The PDK used here is ASAP7 with modified .lib files: the timing, capacitance and power values were changed, while the .lef, .gds and wire RC files are unchanged. All results below are for the modified .lib, and differ from what the original PDK gives.

==> src/rtl/avalon_arb_pkg.sv <==
// avalon_arb_pkg: shared FSM state and Avalon response codes for the RAM arbiter.
package avalon_arb_pkg;

    typedef enum logic [1:0] {
        IDLE,
        ISSUE,
        CAPTURE
    } arb_state_t;

    localparam logic [1:0] RESP_OKAY     = 2'b00;
    localparam logic [1:0] RESP_RESERVED = 2'b01;
    localparam logic [1:0] RESP_SLVERR   = 2'b10;

endpackage

==> src/rtl/rr_grant.sv <==
// rr_grant: combinational round-robin picker; the first requester at or after ptr_i wins.
module rr_grant #(
    parameter int NUM_HOSTS = 2,
    parameter int IDX_W     = $clog2(NUM_HOSTS)
) (
    input  logic [NUM_HOSTS-1:0] req_i,
    input  logic [IDX_W-1:0]     ptr_i,
    output logic [NUM_HOSTS-1:0] grant_o,
    output logic [IDX_W-1:0]     idx_o,
    output logic                 any_valid_o
);

    always_comb begin
        idx_o       = '0;
        any_valid_o = |req_i;
        // Scan from the farthest slot back to ptr so the nearest requester is written last.
        for (int k = 0; k < NUM_HOSTS; k++) begin
            if (req_i[(int'(ptr_i) + NUM_HOSTS - 1 - k) % NUM_HOSTS])
                idx_o = IDX_W'((int'(ptr_i) + NUM_HOSTS - 1 - k) % NUM_HOSTS);
        end
        grant_o = any_valid_o ? NUM_HOSTS'(1) << idx_o : '0;
    end

endmodule

==> src/rtl/avalon_ram_arbiter.sv <==
// avalon_ram_arbiter: shares one 1-cycle Avalon RAM agent between NUM_HOSTS hosts, one transaction at a time.
// Define AVALON_ARB_FIXED_PRIORITY_EN for lowest-index-wins instead of round-robin.
module avalon_ram_arbiter
    import avalon_arb_pkg::*;
#(
    parameter int NUM_HOSTS = 2,
    parameter int ADDR_W    = 10,
    parameter int DATA_W    = 8
) (
    input  logic                        clk,
    input  logic                        rst,
    input  logic [NUM_HOSTS-1:0]        h_read,
    input  logic [NUM_HOSTS-1:0]        h_write,
    input  logic [NUM_HOSTS*ADDR_W-1:0] h_address,
    input  logic [NUM_HOSTS*DATA_W-1:0] h_writedata,
    output logic [NUM_HOSTS-1:0]        h_waitrequest,
    output logic [NUM_HOSTS-1:0]        h_done,
    output logic [DATA_W-1:0]           h_readdata,
    output logic [1:0]                  h_response,
    output logic                        m_read,
    output logic                        m_write,
    output logic [ADDR_W-1:0]           m_address,
    output logic [DATA_W-1:0]           m_writedata,
    input  logic [DATA_W-1:0]           m_readdata,
    input  logic [1:0]                  m_response
);

    localparam int IDX_W = $clog2(NUM_HOSTS);

    arb_state_t             state_q, state_d;
    logic [IDX_W-1:0]       ptr_q, ptr_d, g_q, g_d, idx;
    logic [NUM_HOSTS-1:0]   req, gnt, gnt_q, gnt_d, done_q, done_d;
    logic                   any_req;
    logic                   m_read_q, m_read_d, m_write_q, m_write_d;
    logic [ADDR_W-1:0]      m_address_q, m_address_d;
    logic [DATA_W-1:0]      m_writedata_q, m_writedata_d, rdata_q, rdata_d;
    logic [1:0]             resp_q, resp_d;

    assign req = h_read | h_write;

    rr_grant #(.NUM_HOSTS(NUM_HOSTS), .IDX_W(IDX_W)) u_rr_grant (
        .req_i       (req),
        .ptr_i       (ptr_q),
        .grant_o     (gnt),
        .idx_o       (idx),
        .any_valid_o (any_req)
    );

    always_comb begin
        state_d       = state_q;
        ptr_d         = ptr_q;
        g_d           = g_q;
        gnt_d         = gnt_q;
        m_read_d      = m_read_q;
        m_write_d     = m_write_q;
        m_address_d   = m_address_q;
        m_writedata_d = m_writedata_q;
        rdata_d       = rdata_q;
        resp_d        = resp_q;
        done_d        = '0;
        case (state_q)
            IDLE: begin
                // Skipping the done cycle keeps a just-completed host from being re-granted on a stale request.
                if (any_req && done_q == '0) begin
                    state_d       = ISSUE;
                    g_d           = idx;
                    gnt_d         = gnt;
                    m_read_d      = h_read[idx];
                    m_write_d     = h_write[idx];
                    m_address_d   = h_address[idx*ADDR_W +: ADDR_W];
                    m_writedata_d = h_writedata[idx*DATA_W +: DATA_W];
                end
            end
            ISSUE: begin
                state_d   = CAPTURE;
                m_read_d  = 1'b0;
                m_write_d = 1'b0;
            end
            CAPTURE: begin
                state_d = IDLE;
                rdata_d = m_readdata;
                resp_d  = m_response;
                done_d  = gnt_q;
`ifdef AVALON_ARB_FIXED_PRIORITY_EN
                ptr_d   = '0;
`else
                ptr_d   = (g_q == IDX_W'(NUM_HOSTS - 1)) ? '0 : g_q + 1'b1;
`endif
            end
            default: state_d = IDLE;
        endcase
    end

    always_ff @(posedge clk) begin
        if (rst) begin
            state_q       <= IDLE;
            ptr_q         <= '0;
            g_q           <= '0;
            gnt_q         <= '0;
            m_read_q      <= 1'b0;
            m_write_q     <= 1'b0;
            m_address_q   <= '0;
            m_writedata_q <= '0;
            rdata_q       <= '0;
            resp_q        <= RESP_RESERVED;
            done_q        <= '0;
        end else begin
            state_q       <= state_d;
            ptr_q         <= ptr_d;
            g_q           <= g_d;
            gnt_q         <= gnt_d;
            m_read_q      <= m_read_d;
            m_write_q     <= m_write_d;
            m_address_q   <= m_address_d;
            m_writedata_q <= m_writedata_d;
            rdata_q       <= rdata_d;
            resp_q        <= resp_d;
            done_q        <= done_d;
        end
    end

    assign h_waitrequest = req & ~done_q;
    assign h_done        = done_q;
    assign h_readdata    = rdata_q;
    assign h_response    = resp_q;
    assign m_read        = m_read_q;
    assign m_write       = m_write_q;
    assign m_address     = m_address_q;
    assign m_writedata   = m_writedata_q;

endmodule

==> config.mk <==
export PLATFORM = asap7
export DESIGN_NAME = avalon_ram_arbiter
export DESIGN_NICKNAME = d
export VERILOG_FILES = /design/src/rtl/avalon_arb_pkg.sv /design/src/rtl/rr_grant.sv /design/src/rtl/avalon_ram_arbiter.sv
export SDC_FILE = /design/constraint.sdc
export NUM_CORES = 1
export LEC_CHECK = 0
export BC_NLDM_LIB_FILES = /design/modified/asap7sc7p5t_AO_RVT_FF_nldm_211120.lib /design/modified/asap7sc7p5t_INVBUF_RVT_FF_nldm_220122.lib /design/modified/asap7sc7p5t_OA_RVT_FF_nldm_211120.lib /design/modified/asap7sc7p5t_SIMPLE_RVT_FF_nldm_211120.lib /design/modified/asap7sc7p5t_SEQ_RVT_FF_nldm_220123.lib
export BUFFER_PORTS_ARGS = -buffer_cell BUFx2_ASAP7_75t_R
export CAP_MARGIN = 10
export CORE_MARGIN = 2.5
export CORE_UTILIZATION = 40
export CORNER = BC
export DETAILED_ROUTE_END_ITERATION = 10
export PLACE_DENSITY = 0.74
export SYNTH_ARGS = -nofsm -noshare
export SYNTH_HDL_FRONTEND = slang
export SYNTH_SLANG_ARGS = --single-unit
==> constraint.sdc <==
# times in ps, capacitances in fF
create_clock -name clk -period 210 [get_ports clk]
set_input_delay 21 -clock clk [delete_from_list [all_inputs] [get_ports clk]]
set_output_delay 21 -clock clk [all_outputs]
set_load 1 [all_outputs]
==> asap7_excerpts/config.mk <==
# Excerpt of asap7/config.mk
# A value set with ?= is a default, which the design's own settings replace.
export DONT_USE_CELLS          = *x1p*_ASAP7* *xp*_ASAP7*
export DONT_USE_CELLS          += SDF* ICG*
export IO_PLACER_H             ?= M4
export IO_PLACER_V             ?= M5
export MIN_ROUTING_LAYER       ?= M2
export MIN_CLK_ROUTING_LAYER   ?= M4
export MAX_ROUTING_LAYER       ?= M7
==> asap7_excerpts/tech.lef <==
# Excerpt of asap7/lef/asap7_tech_1x_201209.lef
LAYER M1
  TYPE ROUTING ;
  DIRECTION VERTICAL ;
  PITCH 0.036 ;
  WIDTH 0.018 ;
END M1
LAYER M2
  TYPE ROUTING ;
  DIRECTION HORIZONTAL ;
  WIDTH 0.018 ;
  PITCH 0.045 0.036 ;
END M2
LAYER M3
  TYPE ROUTING ;
  DIRECTION VERTICAL ;
  PITCH 0.036 ;
  WIDTH 0.018 ;
END M3
LAYER M4
  TYPE ROUTING ;
  DIRECTION HORIZONTAL ;
  PITCH 0.048 ;
  WIDTH 0.024 ;
END M4
LAYER M5
  TYPE ROUTING ;
  DIRECTION VERTICAL ;
  PITCH 0.048 ;
  WIDTH 0.024 ;
END M5
LAYER M6
  TYPE ROUTING ;
  DIRECTION HORIZONTAL ;
  PITCH 0.064 ;
  WIDTH 0.032 ;
END M6
LAYER M7
  TYPE ROUTING ;
  DIRECTION VERTICAL ;
  PITCH 0.064 ;
  WIDTH 0.032 ;
  TYPE ROUTING ;
  DIRECTION VERTICAL ;
END M7
# Excerpt of asap7/lef/asap7sc7p5t_28_R_1x_220121a.lef
SITE asap7sc7p5t
  CLASS CORE ;
  SIZE 0.054 BY 0.270 ;
END asap7sc7p5t
==> asap7_excerpts/setRC.tcl <==
# Excerpt of asap7/setRC.tcl
# Resistance in kohm and capacitance in fF, per um of wire. Final timing uses extracted values instead.
set_layer_rc -layer M2 -resistance 4.62311E-02 -capacitance 1.84542E-01
set_layer_rc -layer M3 -resistance 3.63251E-02 -capacitance 1.53955E-01
set_layer_rc -layer M4 -resistance 2.03083E-02 -capacitance 1.89434E-01
set_layer_rc -layer M5 -resistance 1.93005E-02 -capacitance 1.71593E-01
set_layer_rc -layer M6 -resistance 1.18619E-02 -capacitance 1.76146E-01
set_layer_rc -layer M7 -resistance 1.25311E-02 -capacitance 1.47030E-01
set_wire_rc -signal -resistance 3.23151E-02 -capacitance 1.73323E-01
set_wire_rc -clock -resistance 5.13971E-02 -capacitance 1.44549E-01
==> asap7_excerpts/modified/cells.lib <==
/* modified .lib: these are not the original PDK's values */
/* Excerpt of the modified library that the flow read. Cells: for some kinds of gate, the type with
   the most instances after synthesis of run 1. It also covers part of the worst setup path after
   synthesis of run 1. Delay tables are given for some arcs of that path, cut to the rows and
   columns near its slews and loads. Of an arc's conditions, only those that set its delay on the
   path are kept. The other tables are samples, cut to their first index points. All files have the
   units and conditions of the first. Everything else is left out. */
/* /design/modified/asap7sc7p5t_AO_RVT_FF_nldm_211120.lib (modified) */
library (asap7sc7p5t_AO_RVT_FF_nldm_211120) {
  delay_model : table_lookup;
  capacitive_load_unit (1,ff);
  leakage_power_unit : "1pW";
  time_unit : "1ps";
  voltage_unit : "1V";
  input_threshold_pct_fall : 50;
  input_threshold_pct_rise : 50;
  nom_voltage : 0.77;
  output_threshold_pct_fall : 50;
  output_threshold_pct_rise : 50;
  slew_lower_threshold_pct_fall : 10;
  slew_lower_threshold_pct_rise : 10;
  slew_upper_threshold_pct_fall : 90;
  slew_upper_threshold_pct_rise : 90;
  lu_table_template (delay_template_7x7_x1) {
    variable_1 : input_net_transition;
    variable_2 : total_output_net_capacitance;
  }
  power_lut_template (power_template_7x7_x1) {
    variable_1 : input_transition_time;
    variable_2 : total_output_net_capacitance;
  }
  cell (AO21x1_ASAP7_75t_R) {
    area : 0.08748;
    leakage_power () {
      value : 137.785;
    }
    pin (Y) {
      direction : output;
      function : "(A1 * A2) + (B)";
      max_capacitance : 46.08;
      timing () {
        related_pin : "B";
        timing_sense : positive_unate;
        timing_type : combinational;
        when : "(!A1 * A2)";
        cell_fall (delay_template_7x7_x1) {
          index_1 ("5, 10, 20");
          index_2 ("0.72, 1.44");
          values ( \
            "15.8851, 18.199", \
            "17.0667, 19.3825", \
            "19.2807, 21.6194" \
          );
        }
      }
      internal_power () {
        related_pin : "B";
        when : "(!A1 * !A2)";
        rise_power (power_template_7x7_x1) {
          index_1 ("5, 10, 20");
          index_2 ("0.72, 1.44");
          values ( \
            "0.133282, 0.139553", \
            "0.126883, 0.132042", \
            "0.123136, 0.127813" \
          );
        }
      }
    }
    pin (A1) {
      direction : input;
      capacitance : 0.657208;
      rise_capacitance : 0.657208;
      fall_capacitance : 0.648293;
    }
    pin (A2) {
      direction : input;
      capacitance : 0.672223;
      rise_capacitance : 0.672223;
      fall_capacitance : 0.672041;
    }
    pin (B) {
      direction : input;
      capacitance : 0.672531;
      rise_capacitance : 0.664427;
      fall_capacitance : 0.672531;
    }
  }
}
/* /design/modified/asap7sc7p5t_INVBUF_RVT_FF_nldm_220122.lib (modified) */
library (asap7sc7p5t_INVBUF_RVT_FF_nldm_211120) {
  lu_table_template (delay_template_7x7_x1) {
    variable_1 : input_net_transition;
    variable_2 : total_output_net_capacitance;
  }
  cell (BUFx2_ASAP7_75t_R) {
    area : 0.0729;
    leakage_power () {
      value : 131.338;
    }
    pin (Y) {
      direction : output;
      function : "A";
      max_capacitance : 92.16;
    }
    pin (A) {
      direction : input;
      capacitance : 0.744384;
      rise_capacitance : 0.744384;
      fall_capacitance : 0.743951;
    }
  }
  cell (BUFx6f_ASAP7_75t_R) {
    area : 0.1458;
    pin (Y) {
      direction : output;
      function : "A";
      max_capacitance : 184.32;
      timing () {
        related_pin : "A";
        timing_sense : positive_unate;
        timing_type : combinational;
        cell_fall (delay_template_7x7_x1) {
          index_1 ("5, 10, 20");
          index_2 ("5.76, 11.52");
          values ( \
            "16.7492, 20.2025", \
            "18.88, 22.3587", \
            "22.7867, 26.2017" \
          );
        }
      }
    }
    pin (A) {
      direction : input;
      capacitance : 1.71978;
      rise_capacitance : 1.71978;
      fall_capacitance : 1.71521;
    }
  }
  cell (INVx1_ASAP7_75t_R) {
    area : 0.04374;
    leakage_power () {
      value : 55.1214;
    }
    pin (Y) {
      direction : output;
      function : "!A";
      max_capacitance : 46.08;
      timing () {
        related_pin : "A";
        timing_sense : negative_unate;
        timing_type : combinational;
        cell_rise (delay_template_7x7_x1) {
          index_1 ("5, 10, 20");
          index_2 ("0.72, 1.44, 2.88");
          values ( \
            "5.86879, 8.10032, 12.47", \
            "7.5389, 10.0005, 14.3505", \
            "9.90243, 13.1722, 18.3247" \
          );
        }
      }
    }
    pin (A) {
      direction : input;
      capacitance : 0.765762;
      rise_capacitance : 0.765719;
      fall_capacitance : 0.765762;
    }
  }
}
/* /design/modified/asap7sc7p5t_OA_RVT_FF_nldm_211120.lib (modified) */
library (asap7sc7p5t_OA_RVT_FF_nldm_211120) {
  lu_table_template (delay_template_7x7_x1) {
    variable_1 : input_net_transition;
    variable_2 : total_output_net_capacitance;
  }
  power_lut_template (power_template_7x7_x1) {
    variable_1 : input_transition_time;
    variable_2 : total_output_net_capacitance;
  }
  cell (OA211x2_ASAP7_75t_R) {
    area : 0.11664;
    leakage_power () {
      value : 108.771;
    }
    pin (Y) {
      direction : output;
      function : "(A1 * B * C) + (A2 * B * C)";
      max_capacitance : 92.16;
      timing () {
        related_pin : "A2";
        timing_sense : positive_unate;
        timing_type : combinational;
        cell_fall (delay_template_7x7_x1) {
          index_1 ("5, 10");
          index_2 ("1.44, 2.88, 5.76");
          values ( \
            "24.0429, 27.0638, 31.9732", \
            "25.4421, 28.4511, 33.3669" \
          );
        }
      }
      internal_power () {
        related_pin : "C";
        when : "(!A1 * A2 * B)";
        rise_power (power_template_7x7_x1) {
          index_1 ("5, 10, 20");
          index_2 ("1.44, 2.88, 5.76");
          values ( \
            "0.478905, 0.491424, 0.510693", \
            "0.474463, 0.486559, 0.505995", \
            "0.468951, 0.47917, 0.48513" \
          );
        }
      }
    }
    pin (A1) {
      direction : input;
      capacitance : 0.681869;
      rise_capacitance : 0.676165;
      fall_capacitance : 0.681869;
    }
    pin (A2) {
      direction : input;
      capacitance : 0.718728;
      rise_capacitance : 0.718284;
      fall_capacitance : 0.718728;
    }
    pin (B) {
      direction : input;
      capacitance : 0.550641;
      rise_capacitance : 0.550641;
      fall_capacitance : 0.542167;
    }
    pin (C) {
      direction : input;
      capacitance : 0.563549;
      rise_capacitance : 0.563549;
      fall_capacitance : 0.553319;
    }
  }
  cell (OA21x2_ASAP7_75t_R) {
    area : 0.10206;
    pin (Y) {
      direction : output;
      function : "(A1 * B) + (A2 * B)";
      max_capacitance : 92.16;
      timing () {
        related_pin : "A2";
        timing_sense : positive_unate;
        timing_type : combinational;
        cell_fall (delay_template_7x7_x1) {
          index_1 ("10, 20");
          index_2 ("1.44, 2.88");
          values ( \
            "19.7509, 22.3797", \
            "22.9908, 25.6323" \
          );
        }
      }
      timing () {
        related_pin : "B";
        timing_sense : positive_unate;
        timing_type : combinational;
        when : "(A1 * !A2)";
        cell_fall (delay_template_7x7_x1) {
          index_1 ("40, 80");
          index_2 ("2.88, 5.76");
          values ( \
            "25.9387, 30.1156", \
            "32.8811, 37.2508" \
          );
        }
      }
    }
    pin (A1) {
      direction : input;
      capacitance : 0.77913;
      rise_capacitance : 0.768751;
      fall_capacitance : 0.77913;
    }
    pin (A2) {
      direction : input;
      capacitance : 0.817097;
      rise_capacitance : 0.817097;
      fall_capacitance : 0.81701;
    }
    pin (B) {
      direction : input;
      capacitance : 0.801764;
      rise_capacitance : 0.801764;
      fall_capacitance : 0.792858;
    }
  }
}
/* /design/modified/asap7sc7p5t_SIMPLE_RVT_FF_nldm_211120.lib (modified) */
library (asap7sc7p5t_SIMPLE_RVT_FF_nldm_250407) {
  lu_table_template (delay_template_7x7) {
    variable_1 : input_net_transition;
    variable_2 : total_output_net_capacitance;
  }
  cell (AND3x2_ASAP7_75t_R) {
    area : 0.10206;
    cell_leakage_power : 110.638;
    leakage_power () {
      value : 110.638;
    }
    pin (Y) {
      direction : output;
      function : "(A * B * C)";
      max_capacitance : 92.16;
      timing () {
        related_pin : "A";
        timing_sense : positive_unate;
        timing_type : combinational;
        cell_rise (delay_template_7x7) {
          index_1 ("5, 10, 20");
          index_2 ("1.44, 2.88, 5.76");
          values ( \
            "20.3845, 23.4004, 28.4087", \
            "21.7164, 24.7326, 29.7348", \
            "24.5805, 27.5793, 32.5726" \
          );
        }
      }
    }
    pin (A) {
      direction : input;
      capacitance : 0.647585;
      rise_capacitance : 0.646732;
      fall_capacitance : 0.647585;
    }
    pin (B) {
      direction : input;
      capacitance : 0.606212;
      rise_capacitance : 0.606212;
      fall_capacitance : 0.595337;
    }
    pin (C) {
      direction : input;
      capacitance : 0.639063;
      rise_capacitance : 0.639063;
      fall_capacitance : 0.627339;
    }
  }
  cell (NAND2x1_ASAP7_75t_R) {
    area : 0.08748;
    cell_leakage_power : 87.6274;
    leakage_power () {
      value : 87.6274;
    }
    pin (Y) {
      direction : output;
      function : "(!A) + (!B)";
      max_capacitance : 46.08;
      timing () {
        related_pin : "A";
        timing_sense : negative_unate;
        timing_type : combinational;
        cell_rise (delay_template_7x7) {
          index_1 ("5, 10");
          index_2 ("0.72, 1.44");
          values ( \
            "13.1834, 16.5872", \
            "15.9698, 19.3939" \
          );
        }
      }
    }
    pin (A) {
      direction : input;
      capacitance : 1.12214;
      rise_capacitance : 1.12214;
      fall_capacitance : 1.08712;
    }
    pin (B) {
      direction : input;
      capacitance : 1.12377;
      rise_capacitance : 1.1221;
      fall_capacitance : 1.12377;
    }
  }
  cell (NOR2x2_ASAP7_75t_R) {
    area : 0.1458;
    cell_leakage_power : 97.2532;
    leakage_power () {
      value : 97.2532;
    }
    pin (Y) {
      direction : output;
      function : "(!A * !B)";
      max_capacitance : 92.16;
      timing () {
        related_pin : "A";
        timing_sense : negative_unate;
        timing_type : combinational;
        cell_rise (delay_template_7x7) {
          index_1 ("5, 10, 20");
          index_2 ("1.44, 2.88, 5.76");
          values ( \
            "10.2446, 13.1368, 18.7843", \
            "12.0472, 15.0402, 20.722", \
            "14.3751, 17.9551, 24.2608" \
          );
        }
      }
    }
    pin (A) {
      direction : input;
      capacitance : 2.40347;
      rise_capacitance : 2.32421;
      fall_capacitance : 2.40347;
    }
    pin (B) {
      direction : input;
      capacitance : 2.5383;
      rise_capacitance : 2.5383;
      fall_capacitance : 2.53349;
    }
  }
  cell (OR3x1_ASAP7_75t_R) {
    area : 0.08748;
    cell_leakage_power : 138.333;
    leakage_power () {
      value : 138.333;
    }
    pin (Y) {
      direction : output;
      function : "(A) + (B) + (C)";
      max_capacitance : 46.08;
      timing () {
        related_pin : "A";
        timing_sense : positive_unate;
        timing_type : combinational;
        cell_rise (delay_template_7x7) {
          index_1 ("5, 10, 20");
          index_2 ("0.72, 1.44");
          values ( \
            "10.7844, 13.0314", \
            "12.3036, 14.5534", \
            "14.3787, 16.6609" \
          );
        }
      }
    }
    pin (A) {
      direction : input;
      capacitance : 0.679843;
      rise_capacitance : 0.679843;
      fall_capacitance : 0.678566;
    }
    pin (B) {
      direction : input;
      capacitance : 0.637714;
      rise_capacitance : 0.625518;
      fall_capacitance : 0.637714;
    }
    pin (C) {
      direction : input;
      capacitance : 0.672119;
      rise_capacitance : 0.65849;
      fall_capacitance : 0.672119;
    }
  }
}
/* /design/modified/asap7sc7p5t_SEQ_RVT_FF_nldm_220123.lib (modified) */
library (asap7sc7p5t_SEQ_RVT_FF_nldm_220123) {
  lu_table_template (delay_template_7x7) {
    variable_1 : input_net_transition;
    variable_2 : total_output_net_capacitance;
  }
  power_lut_template (passive_power_template_7x1) {
    variable_1 : input_transition_time;
  }
  cell (DFFHQNx1_ASAP7_75t_R) {
    area : 0.2916;
    leakage_power () {
      value : 283.312;
    }
    pin (QN) {
      direction : output;
      function : "IQN";
      max_capacitance : 46.08;
      timing () {
        related_pin : "CLK";
        timing_sense : non_unate;
        timing_type : rising_edge;
        cell_fall (delay_template_7x7) {
          index_1 ("5, 10");
          index_2 ("5.76, 11.52");
          values ( \
            "63.5361, 82.1559", \
            "65.462, 84.0633" \
          );
        }
      }
    }
    pin (CLK) {
      direction : input;
      capacitance : 0.626412;
      rise_capacitance : 0.620939;
      fall_capacitance : 0.626412;
      internal_power () {
        when : "(!D * !QN)";
        fall_power (passive_power_template_7x1) {
          index_1 ("5, 10, 20");
          values ( \
            "1.02921, 1.0209, 1.01351" \
          );
        }
      }
    }
    pin (D) {
      direction : input;
      capacitance : 0.74562;
      rise_capacitance : 0.74562;
      fall_capacitance : 0.743107;
    }
    ff (IQN,IQNN) {
      clocked_on : "CLK";
      next_state : "!D";
    }
  }
}
Results with the modified .lib:
Word-level counts from Yosys, hierarchy flattened
Cells that the tools add are included.
Operators by class
  add/subtract/negate cells: 4
  multiply operators: 1
  order comparisons: 3
  equality and inequality tests: 3
  shifts and indexed selects: 3
  muxes and demuxes: 20
  bitwise gates (word level): 6
  reductions and logical operators: 8
Operators with widths (number)
  subtractor 32 x 2 -> 32 bit (second input constant): 2
  variable part select 20 x 6 -> 10 bit: 1
  variable part select 16 x 5 -> 8 bit: 1
  two-way mux 1 bit: 15
  less-than comparator 2 x 3 -> 1 bit (second input constant): 2
  zero test 2 bit: 2
  multiplier 1 x 3 -> 4 bit (second input constant): 1
  two-way mux 2 bit: 2
  case mux 1 bit (2 select lines): 2
  case mux 2 bit (2 select lines): 1
  AND reduction 2 bit: 2
  OR reduction 2 bit: 2
  adder 1 x 2 -> 3 bit (second input constant): 1
  AND 1 bit: 2
  AND 2 bit: 1
  == test 2 x 1 -> 1 bit (second input constant): 1
  == test 2 bit (second input constant): 1
  less-than comparator 1 x 2 -> 1 bit (second input constant): 1
  inequality test 2 bit (second input constant): 1
  NOT 2 bit: 1
  bitwise OR 2 bit: 1
  nonzero test 2 bit: 1
  << shifter 1 x 1 -> 2 bit (first input constant): 1
  adder 1 bit (second input constant): 1
  2 further kinds: 2
Word-level totals
  register bits after elaboration: 38
  bits of input ports: 52
  output and inout bits: 34
  word-level logic and storage cells: 59

Longest topological paths before layout
Gate-level depths: netlist of run 1.
  word-level depth: 12
  depth in mapped cells: 6
  mapped depth without buffers: 4

Modules after synthesis
From an unflattened synthesis of run 1, not the netlist that was laid out.
Second synthesis, totals
  cell total of the unflattened synthesis: 218
  area total of the unflattened synthesis: 26.288 µm²
Modules (own cells, without submodules)
  avalon_ram_arbiter: instances 1, cells each 213, area an instance 25.821 µm², sequential area each 11.081 µm²
  rr_grant: instances 1, cells each 5, area an instance 0.467 µm², sequential area each 0.000 µm²

Worst setup path before layout of run 1
Ideal clock, no wire load.
  path kind: register to register
  start point: register ptr_q
  end point: register m_address_q[9] (netlist: m_address[9])
  library setup time: 13.8 ps
  data arrival time: 195.7 ps
  required time: 196.2 ps
  path slack: 0.5 ps
  cell stages (with the launch flop): 7
  path buffers: 2
  clock period less this slack: 209.5 ps
  cell sequence: DFFHQNx1 > OA21x2 > BUFx6f > BUFx6f > OA21x2 > AO21x1 > OA211x2
On the way
  word-level cells in the longest chain between the ends: 9
  elaborated cells on any way between the ends: 13
  classes of those cells: add/sub (3); mul (1); shift (1); mux (8)
RTL lines
  from (decl): line avalon_ram_arbiter.sv:31  | logic [IDX_W-1:0] ptr_q, ptr_d, g_q, g_d, idx;
  from (signal assigned): line avalon_ram_arbiter.sv:109  | ptr_q <= ptr_d;
  adder 1 x 2 -> 3 bit *: line rr_grant.sv:18  | if (req_i[(int'(ptr_i) + NUM_HOSTS - 1 - k) % NUM_HOSTS])
  subtractor 32 x 2 -> 32 bit *: line rr_grant.sv:19  | idx_o = IDX_W'((int'(ptr_i) + NUM_HOSTS - 1 - k) % NUM_HOSTS);
  subtractor 32 x 2 -> 32 bit or two-way mux 1 bit (tied branches): line rr_grant.sv:19, rr_grant.sv:18
  two-way mux 1 bit (not written as such) (3 in a row): line rr_grant.sv:18
  two-way mux 1 bit *: line rr_grant.sv:18
  multiplier 1 x 3 -> 4 bit *: line avalon_ram_arbiter.sv:70  | m_address_d = h_address[idx*ADDR_W +: ADDR_W];
  variable part select 20 x 6 -> 10 bit *: line avalon_ram_arbiter.sv:70
  to (signal assigned): line avalon_ram_arbiter.sv:114  | m_address_q <= m_address_d;
  to (decl): line avalon_ram_arbiter.sv:35  | logic [ADDR_W-1:0] m_address_q, m_address_d;
Mark *: on every way between the ends. The rest lies on a longest branch, timed or not. The select of a mux whose other input is x is not followed.
A chain may end at the register's enable or synchronous reset.

Worst setup path after layout of run 1
  start point: register done_q[1] (netlist: h_done[1])
  end point: register m_writedata_q[3] (netlist: m_writedata[3])
On the way
  word-level cells in the longest chain between the ends: 3
RTL lines
  from (decl): line avalon_ram_arbiter.sv:32  | logic [NUM_HOSTS-1:0] req, gnt, gnt_q, gnt_d, done_q, done_d;
  from (signal assigned): line avalon_ram_arbiter.sv:118  | done_q <= done_d;
  zero test 2 bit: line avalon_ram_arbiter.sv:64  | if (any_req && done_q == '0) begin
  logical AND 1 bit: line avalon_ram_arbiter.sv:64
  AND reduction 2 bit (no line)
  to (signal assigned): line avalon_ram_arbiter.sv:115  | m_writedata_q <= m_writedata_d;
  to (decl): line avalon_ram_arbiter.sv:36  | logic [DATA_W-1:0] m_writedata_q, m_writedata_d, rdata_q, rdata_d;
No other way between the ends.

Use of the excerpt's cells after synthesis of run 1
Cells by type
  AO21x1: number 48, area of all instances 4.199 µm²
  INVx1: number 39, area of all instances 1.706 µm²
  DFFHQNx1: number 37, area of all instances 10.789 µm²
  OA211x2: number 28, area of all instances 3.266 µm²
  OA21x2: number 22, area of all instances 2.245 µm²
  BUFx2: number 11, area of all instances 0.802 µm²
  OR3x1: number 5, area of all instances 0.437 µm²
  BUFx6f: number 3, area of all instances 0.437 µm²
  NAND2x1: number 3, area of all instances 0.262 µm²
  NOR2x2: number 2, area of all instances 0.292 µm²
  AND3x2: number 2, area of all instances 0.204 µm²
  other types (10): number 16, area of all instances 1.691 µm²
  total: number 216, area of all instances 26.331 µm²

Slew, load and delay along the worst setup path after synthesis of run 1
Ideal clock, no wire load.
Start of the path
  path kind: register to register
  clock arrival at the launching flip-flop: 0.0 ps
Arcs
  DFFHQNx1: timing arc CLK -> QN, transitions rise -> fall, slew at the input 0.0 ps, fanout 6, load 5.87 fF, cell delay 62.0 ps, arrival at the output 62.0 ps
  OA21x2: timing arc B -> Y, transitions fall -> fall, slew at the input 48.8 ps, fanout 2, load 4.25 fF, cell delay 29.5 ps, arrival at the output 91.4 ps
  BUFx6f: timing arc A -> Y, transitions fall -> fall, slew at the input 16.1 ps, fanout 10, load 9.07 fF, cell delay 23.2 ps, arrival at the output 114.7 ps
  BUFx6f: timing arc A -> Y, transitions fall -> fall, slew at the input 14.2 ps, fanout 10, load 8.02 fF, cell delay 21.9 ps, arrival at the output 136.6 ps
  OA21x2: timing arc A2 -> Y, transitions fall -> fall, slew at the input 13.1 ps, fanout 1, load 0.67 fF, cell delay 19.3 ps, arrival at the output 155.9 ps
  AO21x1: timing arc B -> Y, transitions fall -> fall, slew at the input 7.2 ps, fanout 1, load 0.72 fF, cell delay 16.4 ps, arrival at the output 172.3 ps
  OA211x2: timing arc A2 -> Y, transitions fall -> fall, slew at the input 7.8 ps, fanout 1, load 0.74 fF, cell delay 23.4 ps, arrival at the output 195.7 ps
End of the path
  data arrival time: 195.7 ps
  required time: 196.2 ps
  path slack: 0.5 ps

Results with the modified .lib:
==> results of run 1 <==
[cell families (layout without fill, tap and decap cells)]
kind of cell	Yosys count	count (layout)	synth area share
AO/OA/AOI/OAI	104	104	0.395
buffers and inverters	56	167	0.122
flip-flops	37	37	0.410
AND/OR/NAND/NOR	19	19	0.0731
[metal layers]
| layer | vias up | track usage |
|---|---|---|
| M1 | 961 | - |
| M5 | 0 | 0.0298 |
| M6 | 0 | 0 |
| M4 | 45 | 0.0322 |
| M7 | - | 0 |
| M3 | 157 | 0.0844 |
| M2 | 1129 | 0.0981 |
[metrics by stage]
stage	cells	hold WS [ps]	instance area (sq um)	utilization	setup WS, ps
global placement	359	36.9	34.3	0.544	15.2
finish	385	1.97	36.5	0.579	8.70
global route	385	0.0164	36.5	0.579	0.773
floorplan	216	13.9	26.3	-	0.497
CTS	381	0.0165	36.2	0.574	9.23
detailed placement	359	36.9	34.3	0.544	11.4
[flip-flops by register name (all words and copies together), names as in the netlist]
| signal | flops |
|---|---|
| m_write | 1 |
| h_done | 2 |
| m_writedata | 8 |
| m_address | 10 |
| gnt_q | 2 |
| h_readdata | 8 |
| state_q | 2 |
| m_read | 1 |
| ptr_q | 1 |
| h_response | 2 |
[area by class of cell]
| cell class | count | share of cell area |
|---|---|---|
| clock buffer | 8 | 0.0248 |
| sequential | 37 | 0.296 |
| inverter | 39 | 0.0468 |
| tap | 58 | 0.0464 |
| multi-input combinational | 123 | 0.338 |
| timing repair buffer | 120 | 0.248 |
[where the power goes]
| group | total, mW | internal [mW] | switching, mW |
|---|---|---|---|
| Clock | 0.280 | 0.177 | 0.103 |
| Sequential | 0.445 | 0.434 | 0.0104 |
| Combinational | 0.330 | 0.215 | 0.115 |
| Total | 1.05 | 0.826 | 0.228 |
[critical path, stage by stage, from the launching register on]
cell	delay [ps]
DFFHQNx1	61
AND4x1	36
NAND2x2	33
BUFx3	32
OA211x2	27
[cell usage in the layout (no fill, tap or decap)]
cell type | Yosys | layout
BUFx12 | 0 | 2
AOI21x1 | 3 | 3
OR4x2 | 1 | 1
BUFx2 | 11 | 109
AND3x2 | 2 | 2
AND4x1 | 1 | 1
OA211x2 | 28 | 28
NAND2x2 | 1 | 1
DFFHQNx1 | 37 | 37
AO21x1 | 48 | 48
OA21x2 | 22 | 22
NOR2x2 | 2 | 2
NAND2x1 | 3 | 3
OAI21x1 | 1 | 1
BUFx3 | 3 | 16
OR3x1 | 5 | 5
OR3x2 | 1 | 1
AO32x1 | 2 | 2
BUFx6f | 3 | 1
INVx1 | 39 | 39
AND3x1 | 2 | 2
NOR2x1 | 1 | 1
[how the worst min path moves through the flow]
| stage | slack [ps] | cells past startpoint | endpoint |
|---|---|---|---|
| after detailed placement | 37 | 2 | gnt_q[1]$_SDFFE_PP0P_ |
| after global routing | 0.02 | 3 | h_readdata[5]$_SDFFE_PP0P_ |
| after global placement | 37 | 2 | gnt_q[1]$_SDFFE_PP0P_ |
| after floorplan | 14 | 1 | gnt_q[1]$_SDFFE_PP0P_ |
| after CTS | 0.02 | 3 | m_writedata[1]$_SDFFE_PP0P_ |
| final | 2 | 3 | m_writedata[4]$_SDFFE_PP0P_ |
==> summary.md, run 1 <==
| Metric | Value |
|---|---|
| Die W | roughly 13 um |
| Reg2Reg Depth | 4 |
| Top sig layer | M5 |
| Post-DRT Antenna Nets | 0 |
| Avg Inst Size Synth | 0.122 sq um |
| Synth area leader | DFFHQNx1 |
| Num CTS Buffers | 5 |
| Syn-to-layout area delta | 38.5% |
| Slew @ Worst Pin | 78.8 ps |
| Drt wl/cell | roughly 1.9 um |
| Storage cell area | approximately 11 sq um |
| CP startpoint | h_done[1]$_SDFF_PP0_ |
| Post_cts resized | 0 |
| M3 WL | between 300 and 400 um |
| Share of Yosys cell area claimed by the top area cell type | 0.410 |
| M2 WL | 280 um |
| Mapped Nets | between 200 and 300 |
| First-pass GRT wire length | around 1100 um |
| # DRC | 0 |
| CTS tree | done |
| Max Slew Vio Count | 0 |
| Kind of critical path | reg2reg |
| Overall Global Routing Usage | 0.0494 |
| Remaining Overflow, GRT | 0 |
| Critical Path Start Type | register |
| Final TNS setup | 0 ps |
| Post-synthesis register bit count | 37 |
| Post-Route WL | roughly 740 um |
| Critical path endpoint | m_writedata[3]$_SDFFE_PP0P_ |
| Count leader, synth | AO21x1 |
| R2R Path Start | h_done[1]$_SDFF_PP0_ |
| Fill cell count | approximately 350 |
| Clock sinks | 37 |
| Relative slew slack | 0.754 |
| Multi-input logic area | around 12 sq um |
| Top post-synthesis cells by count | AO21x1, INVx1, DFFHQNx1, OA211x2, OA21x2 |
| Fraction of layout cells with a size suffix above 1 | 0.566 |
| Ant. Diodes | 0 |
| Tot Pwr | 1.05 mW |
| Final Hold Fails | 0 |
| Hold bufs inserted after CTS | 14 |
| Max Clock Freq | about 5.0 GHz |
| Worst-path maximum fanout | 10 |
| FF-to-FF setup slack | 9 ps |
| Worst EP required | ~250 ps |
| Starting Density | 0.418 |
| Via Count | between 2k and 2.5k |
| Dominant synthesized flop cell | DFFHQNx1 |
| Fin nets | approximately 380 |
| CTS Buffer Depth | 2 |
| Vias in the first global route | around 2.2k |
| Vias per inst | 5.95 |
| Top Ports | between 80 and 90 |
| Core area | roughly 63 sq um |
| Synth unique cells | 21 |
| Seq/Total Area, Yosys | 0.410 |
| Post-Syn Area | ~26 sq um |
| Root buffer cell | BUFx2 |
| PD cells | 28,900 nW/um^2 |
| Clock Skew | 4.31 ps |
| Pin count of the biggest net entering global routing | 20 |
| Area contributors post-synth | DFFHQNx1, AO21x1, OA211x2 |
| Initial DRC Count | 59 |
| Period Utilization, post-route | 0.959 |
| Die Ht | about 13 um |
| Buffers on Ports | 85 |
| M4 WL | ~94 um |
| Routability Congestion | around 0.51 |
| Setup repair bufs after CTS | 0 |
| Max Cap Viol | 0 |
| Final number of setup-violating endpoints | 0 |
| Worst min path class | in2reg |
| Die area | approximately 170 sq um |
| Start point of the worst hold path | h_writedata[12] |
| Synth async-reset ratio | 0 |
| Yosys warning count | 1 |
| CP endpoint kind | register |
| Worst skew pair latency | ~53 ps |
| Syn Inst Count | about 220 |
| P_leak | roughly 34 nW |
| Drt pass-1 iters | 3 |
| Outcome | finished, final reports clean |
| CTS clk-pin slew, worst paths | 37 ps |
| Unrepaired setup endpoints after global routing | no |
| Tmin final | around 200 ps |
| Peak VDD IR | 6890 uV |
| HPWL after DPL | 594 um |
| Arr. time, crit path | 244 ps |
| Reg2reg end | m_writedata[3]$_SDFFE_PP0P_ |
| Row count | 29 |
| H-tree depth | 2 |
No activity file was read; power rests on OpenSTA's default activity.
==> run 2: changes to the inputs <==
Settings changed: SYNTH_HIERARCHICAL from default to 1, SYNTH_MINIMUM_KEEP_SIZE from default to 0.
Results with the modified .lib:
==> summary.md, run 2 <==
| Metric | Value |
|---|---|
| Num CTS Buffers | 5 |
| Slew @ Worst Pin | around 67 ps |
| Post-synthesis register bit count | 38 |
| CP max-delay cell | DFFHQNx1 |
| P_leak | ~37 nW |
| Die Ht | about 13 um |
| Seq/Total Area, Yosys | 0.422 |
| # DRC | 0 |
| HPWL after DPL | 560 um |
| Max Clock Freq | between 5 and 6 GHz |
| Relative slew slack | 0.792 |
| M3 WL | 292 um |
| Post-Syn Area | between 20 and 30 sq um |
| Synth unique cells | 22 |
| Tmin final | ~190 ps |
| Post-Layout Cell Count | between 300 and 400 |
| Overall Global Routing Usage | 0.0492 |
| CTS Buffer Depth | 2 |
| Ant. Diodes | 0 |
| Unrepaired setup endpoints after global routing | no |
| CTS tree | done |
| Max Slew Vio Count | 0 |
| Drt wl/cell | ~1.8 um |
| Arr. time, crit path | around 230 ps |
| PD cells | about 29,000 nW/um^2 |
| Placed insts | 354 |
| Commonest non-fill, non-tap cells in the layout | BUFx2, INVx1, DFFHQNx1 |
| Synth async-reset ratio | 0 |
| Clock sinks | 38 |
| Remaining Overflow, GRT | 0 |
| Top Ports | 86 |
| Synth area leader | DFFHQNx1 |
| Fraction of layout cells with a size suffix above 1 | 0.623 |
| Syn-to-layout area delta | 37.9% |
| Syn Inst Count | 218 |
| Count leader, synth | INVx1 |
| Period Utilization, post-route | 0.906 |
| Peak VDD IR | between 7000 and 8000 uV |
| Dominant synthesized flop cell | DFFHQNx1 |
| Via Count | ~2.2k |
| Mapped Nets | 270 |
| Crit path cell chain | INVx1 > OA21x2 > INVx1 > BUFx6f > AO21x1 > OA211x2 |
| Share of Yosys cell area claimed by the top area cell type | 0.422 |
| Final number of setup-violating endpoints | 0 |
| Die area | between 150 and 200 sq um |
| Cell mode on critical path | INVx1 |
| Worst min path class | in2reg |
| Drt pass-1 iters | 4 |
| Buffers on Ports | 85 |
| Top post-synthesis cells by count | INVx1, DFFHQNx1, OA211x2, AND2x2 |
| First-pass GRT wire length | between 1000 and 1500 um |
| Worst skew pair latency | ~53 ps |
| Routability Congestion | around 0.53 |
| Worst-path maximum fanout | 18 |
| Final TNS setup | 0 ps |
| Vias per inst | 5.70 |
| Row count | 29 |
| Area contributors post-synth | DFFHQNx1, OA211x2, AND2x2 |
| Yosys warning count | 33 |
| Max reg flops | 10 |
| Avg Inst Size Synth | between 0.1 and 0.15 sq um |
| Critical Path Start Type | register |
| Starting Density | 0.417 |
| Clock Skew | around 4.6 ps |
| Kind of critical path | reg2reg |
| Post-Route WL | approximately 700 um |
| Pin count of the biggest net entering global routing | 23 |
| Root buffer cell | BUFx2 |
| Max Cap Viol | 0 |
| Fin nets | 377 |
| Most common cell after layout, fill and taps aside | BUFx2 |
| H-tree depth | 2 |
| M4 WL | between 80 and 90 um |
| Post-DRT Antenna Nets | 0 |
| Outcome | finished, final reports clean |
| Worst EP required | approximately 250 ps |
| Vias in the first global route | between 2k and 2.5k |
| Max stage delay on crit path | around 52 ps |
| Initial DRC Count | 56 |
| CTS clk-pin slew, worst paths | around 36 ps |
| CP endpoint kind | register |
| Final Hold Fails | 0 |
| Core area | 63.0 sq um |
| M2 WL | approximately 210 um |
| Die W | between 10 and 15 um |
## run 2: cell count changes after synthesis, moves of 3 or more
cell	previous run	this run
AO21x1	48	22
AND2x2	0	23
OR2x2	0	22
OA21x2	22	1
OR3x1	5	12
OA211x2	28	31
## run 2: metal layers
| metal | global-route usage | share of wire |
|---|---|---|
| M2 | 0.0807 | 0.30 |
| M3 | 0.0906 | 0.42 |
| M4 | 0.0335 | 0.12 |
| M5 | 0.0397 | 0.16 |
| M6 | 0 | 0 |
| M7 | 0 | 0 |
## run 2: metrics by stage
stage	worst slack (ps)	util	hold slack, ps	total power, mW	instance area [sq um]
after detailed placement	6.19	0.536	40.8	0.802	33.8
after CTS	22.5	0.570	0.0334	1.06	35.9
after global placement	8.29	0.536	40.4	0.801	33.8
after global routing	12.7	0.575	0.326	1.09	36.2
final	19.7	0.575	1.90	1.06	36.2
after floorplan	21.7	-	21.8	0.713	26.3
## run 2: repair_timing
action	in CTS	in global routing
endpoints found under the setup margin	0	0
hold buffers	17	5
setup buffers	0	0
gates resized for setup	0	0
endpoints found under the hold margin	17	5
## run 2: layout make-up
cell class / count / area, sq um
multi-input combinational: 125 / 12.2
inverter: 41 / 1.82
clock buffer: 8 / 0.846
timing repair buffer: 114 / 8.59
fill: 356 / 26.8
sequential: 38 / 11.1
tap: 58 / 1.69
## run 2: logic make-up (layout without fill, tap and decap cells)
logic type	after synthesis	in the layout	share of synthesized area
flip-flops	38	38	0.422
AND/OR/NAND/NOR	67	67	0.232
AO/OA/AOI/OAI	58	58	0.232
buffers and inverters	55	163	0.114
## run 2: critical path, delay by kind of cell, from the launching register on
kind	cells	cell delay [ps]
buffers and inverters	3	57
AO/OA/AOI/OAI	3	66
flip-flops	1	52
## run 2: power breakdown
group | internal (mW) | switching (mW)
combinational | 0.230 | 0.106
sequential | 0.450 | 0.0128
clock | 0.158 | 0.103
## run 2: final timing paths
path                              start                           to  slack, ps  cells past startpoint
setup / recovery     ptr_q$_SDFFE_PP0P_  m_writedata[2]$_SDFFE_PP0P_         20                      6
hold / removal             h_address[7]    m_address[7]$_SDFFE_PP0P_          2                      3
setup reg to reg     ptr_q$_SDFFE_PP0P_  m_writedata[2]$_SDFFE_PP0P_         20                      6
hold reg to reg   gnt_q[0]$_SDFFE_PP0P_         h_done[0]$_SDFF_PP0_         53                      1
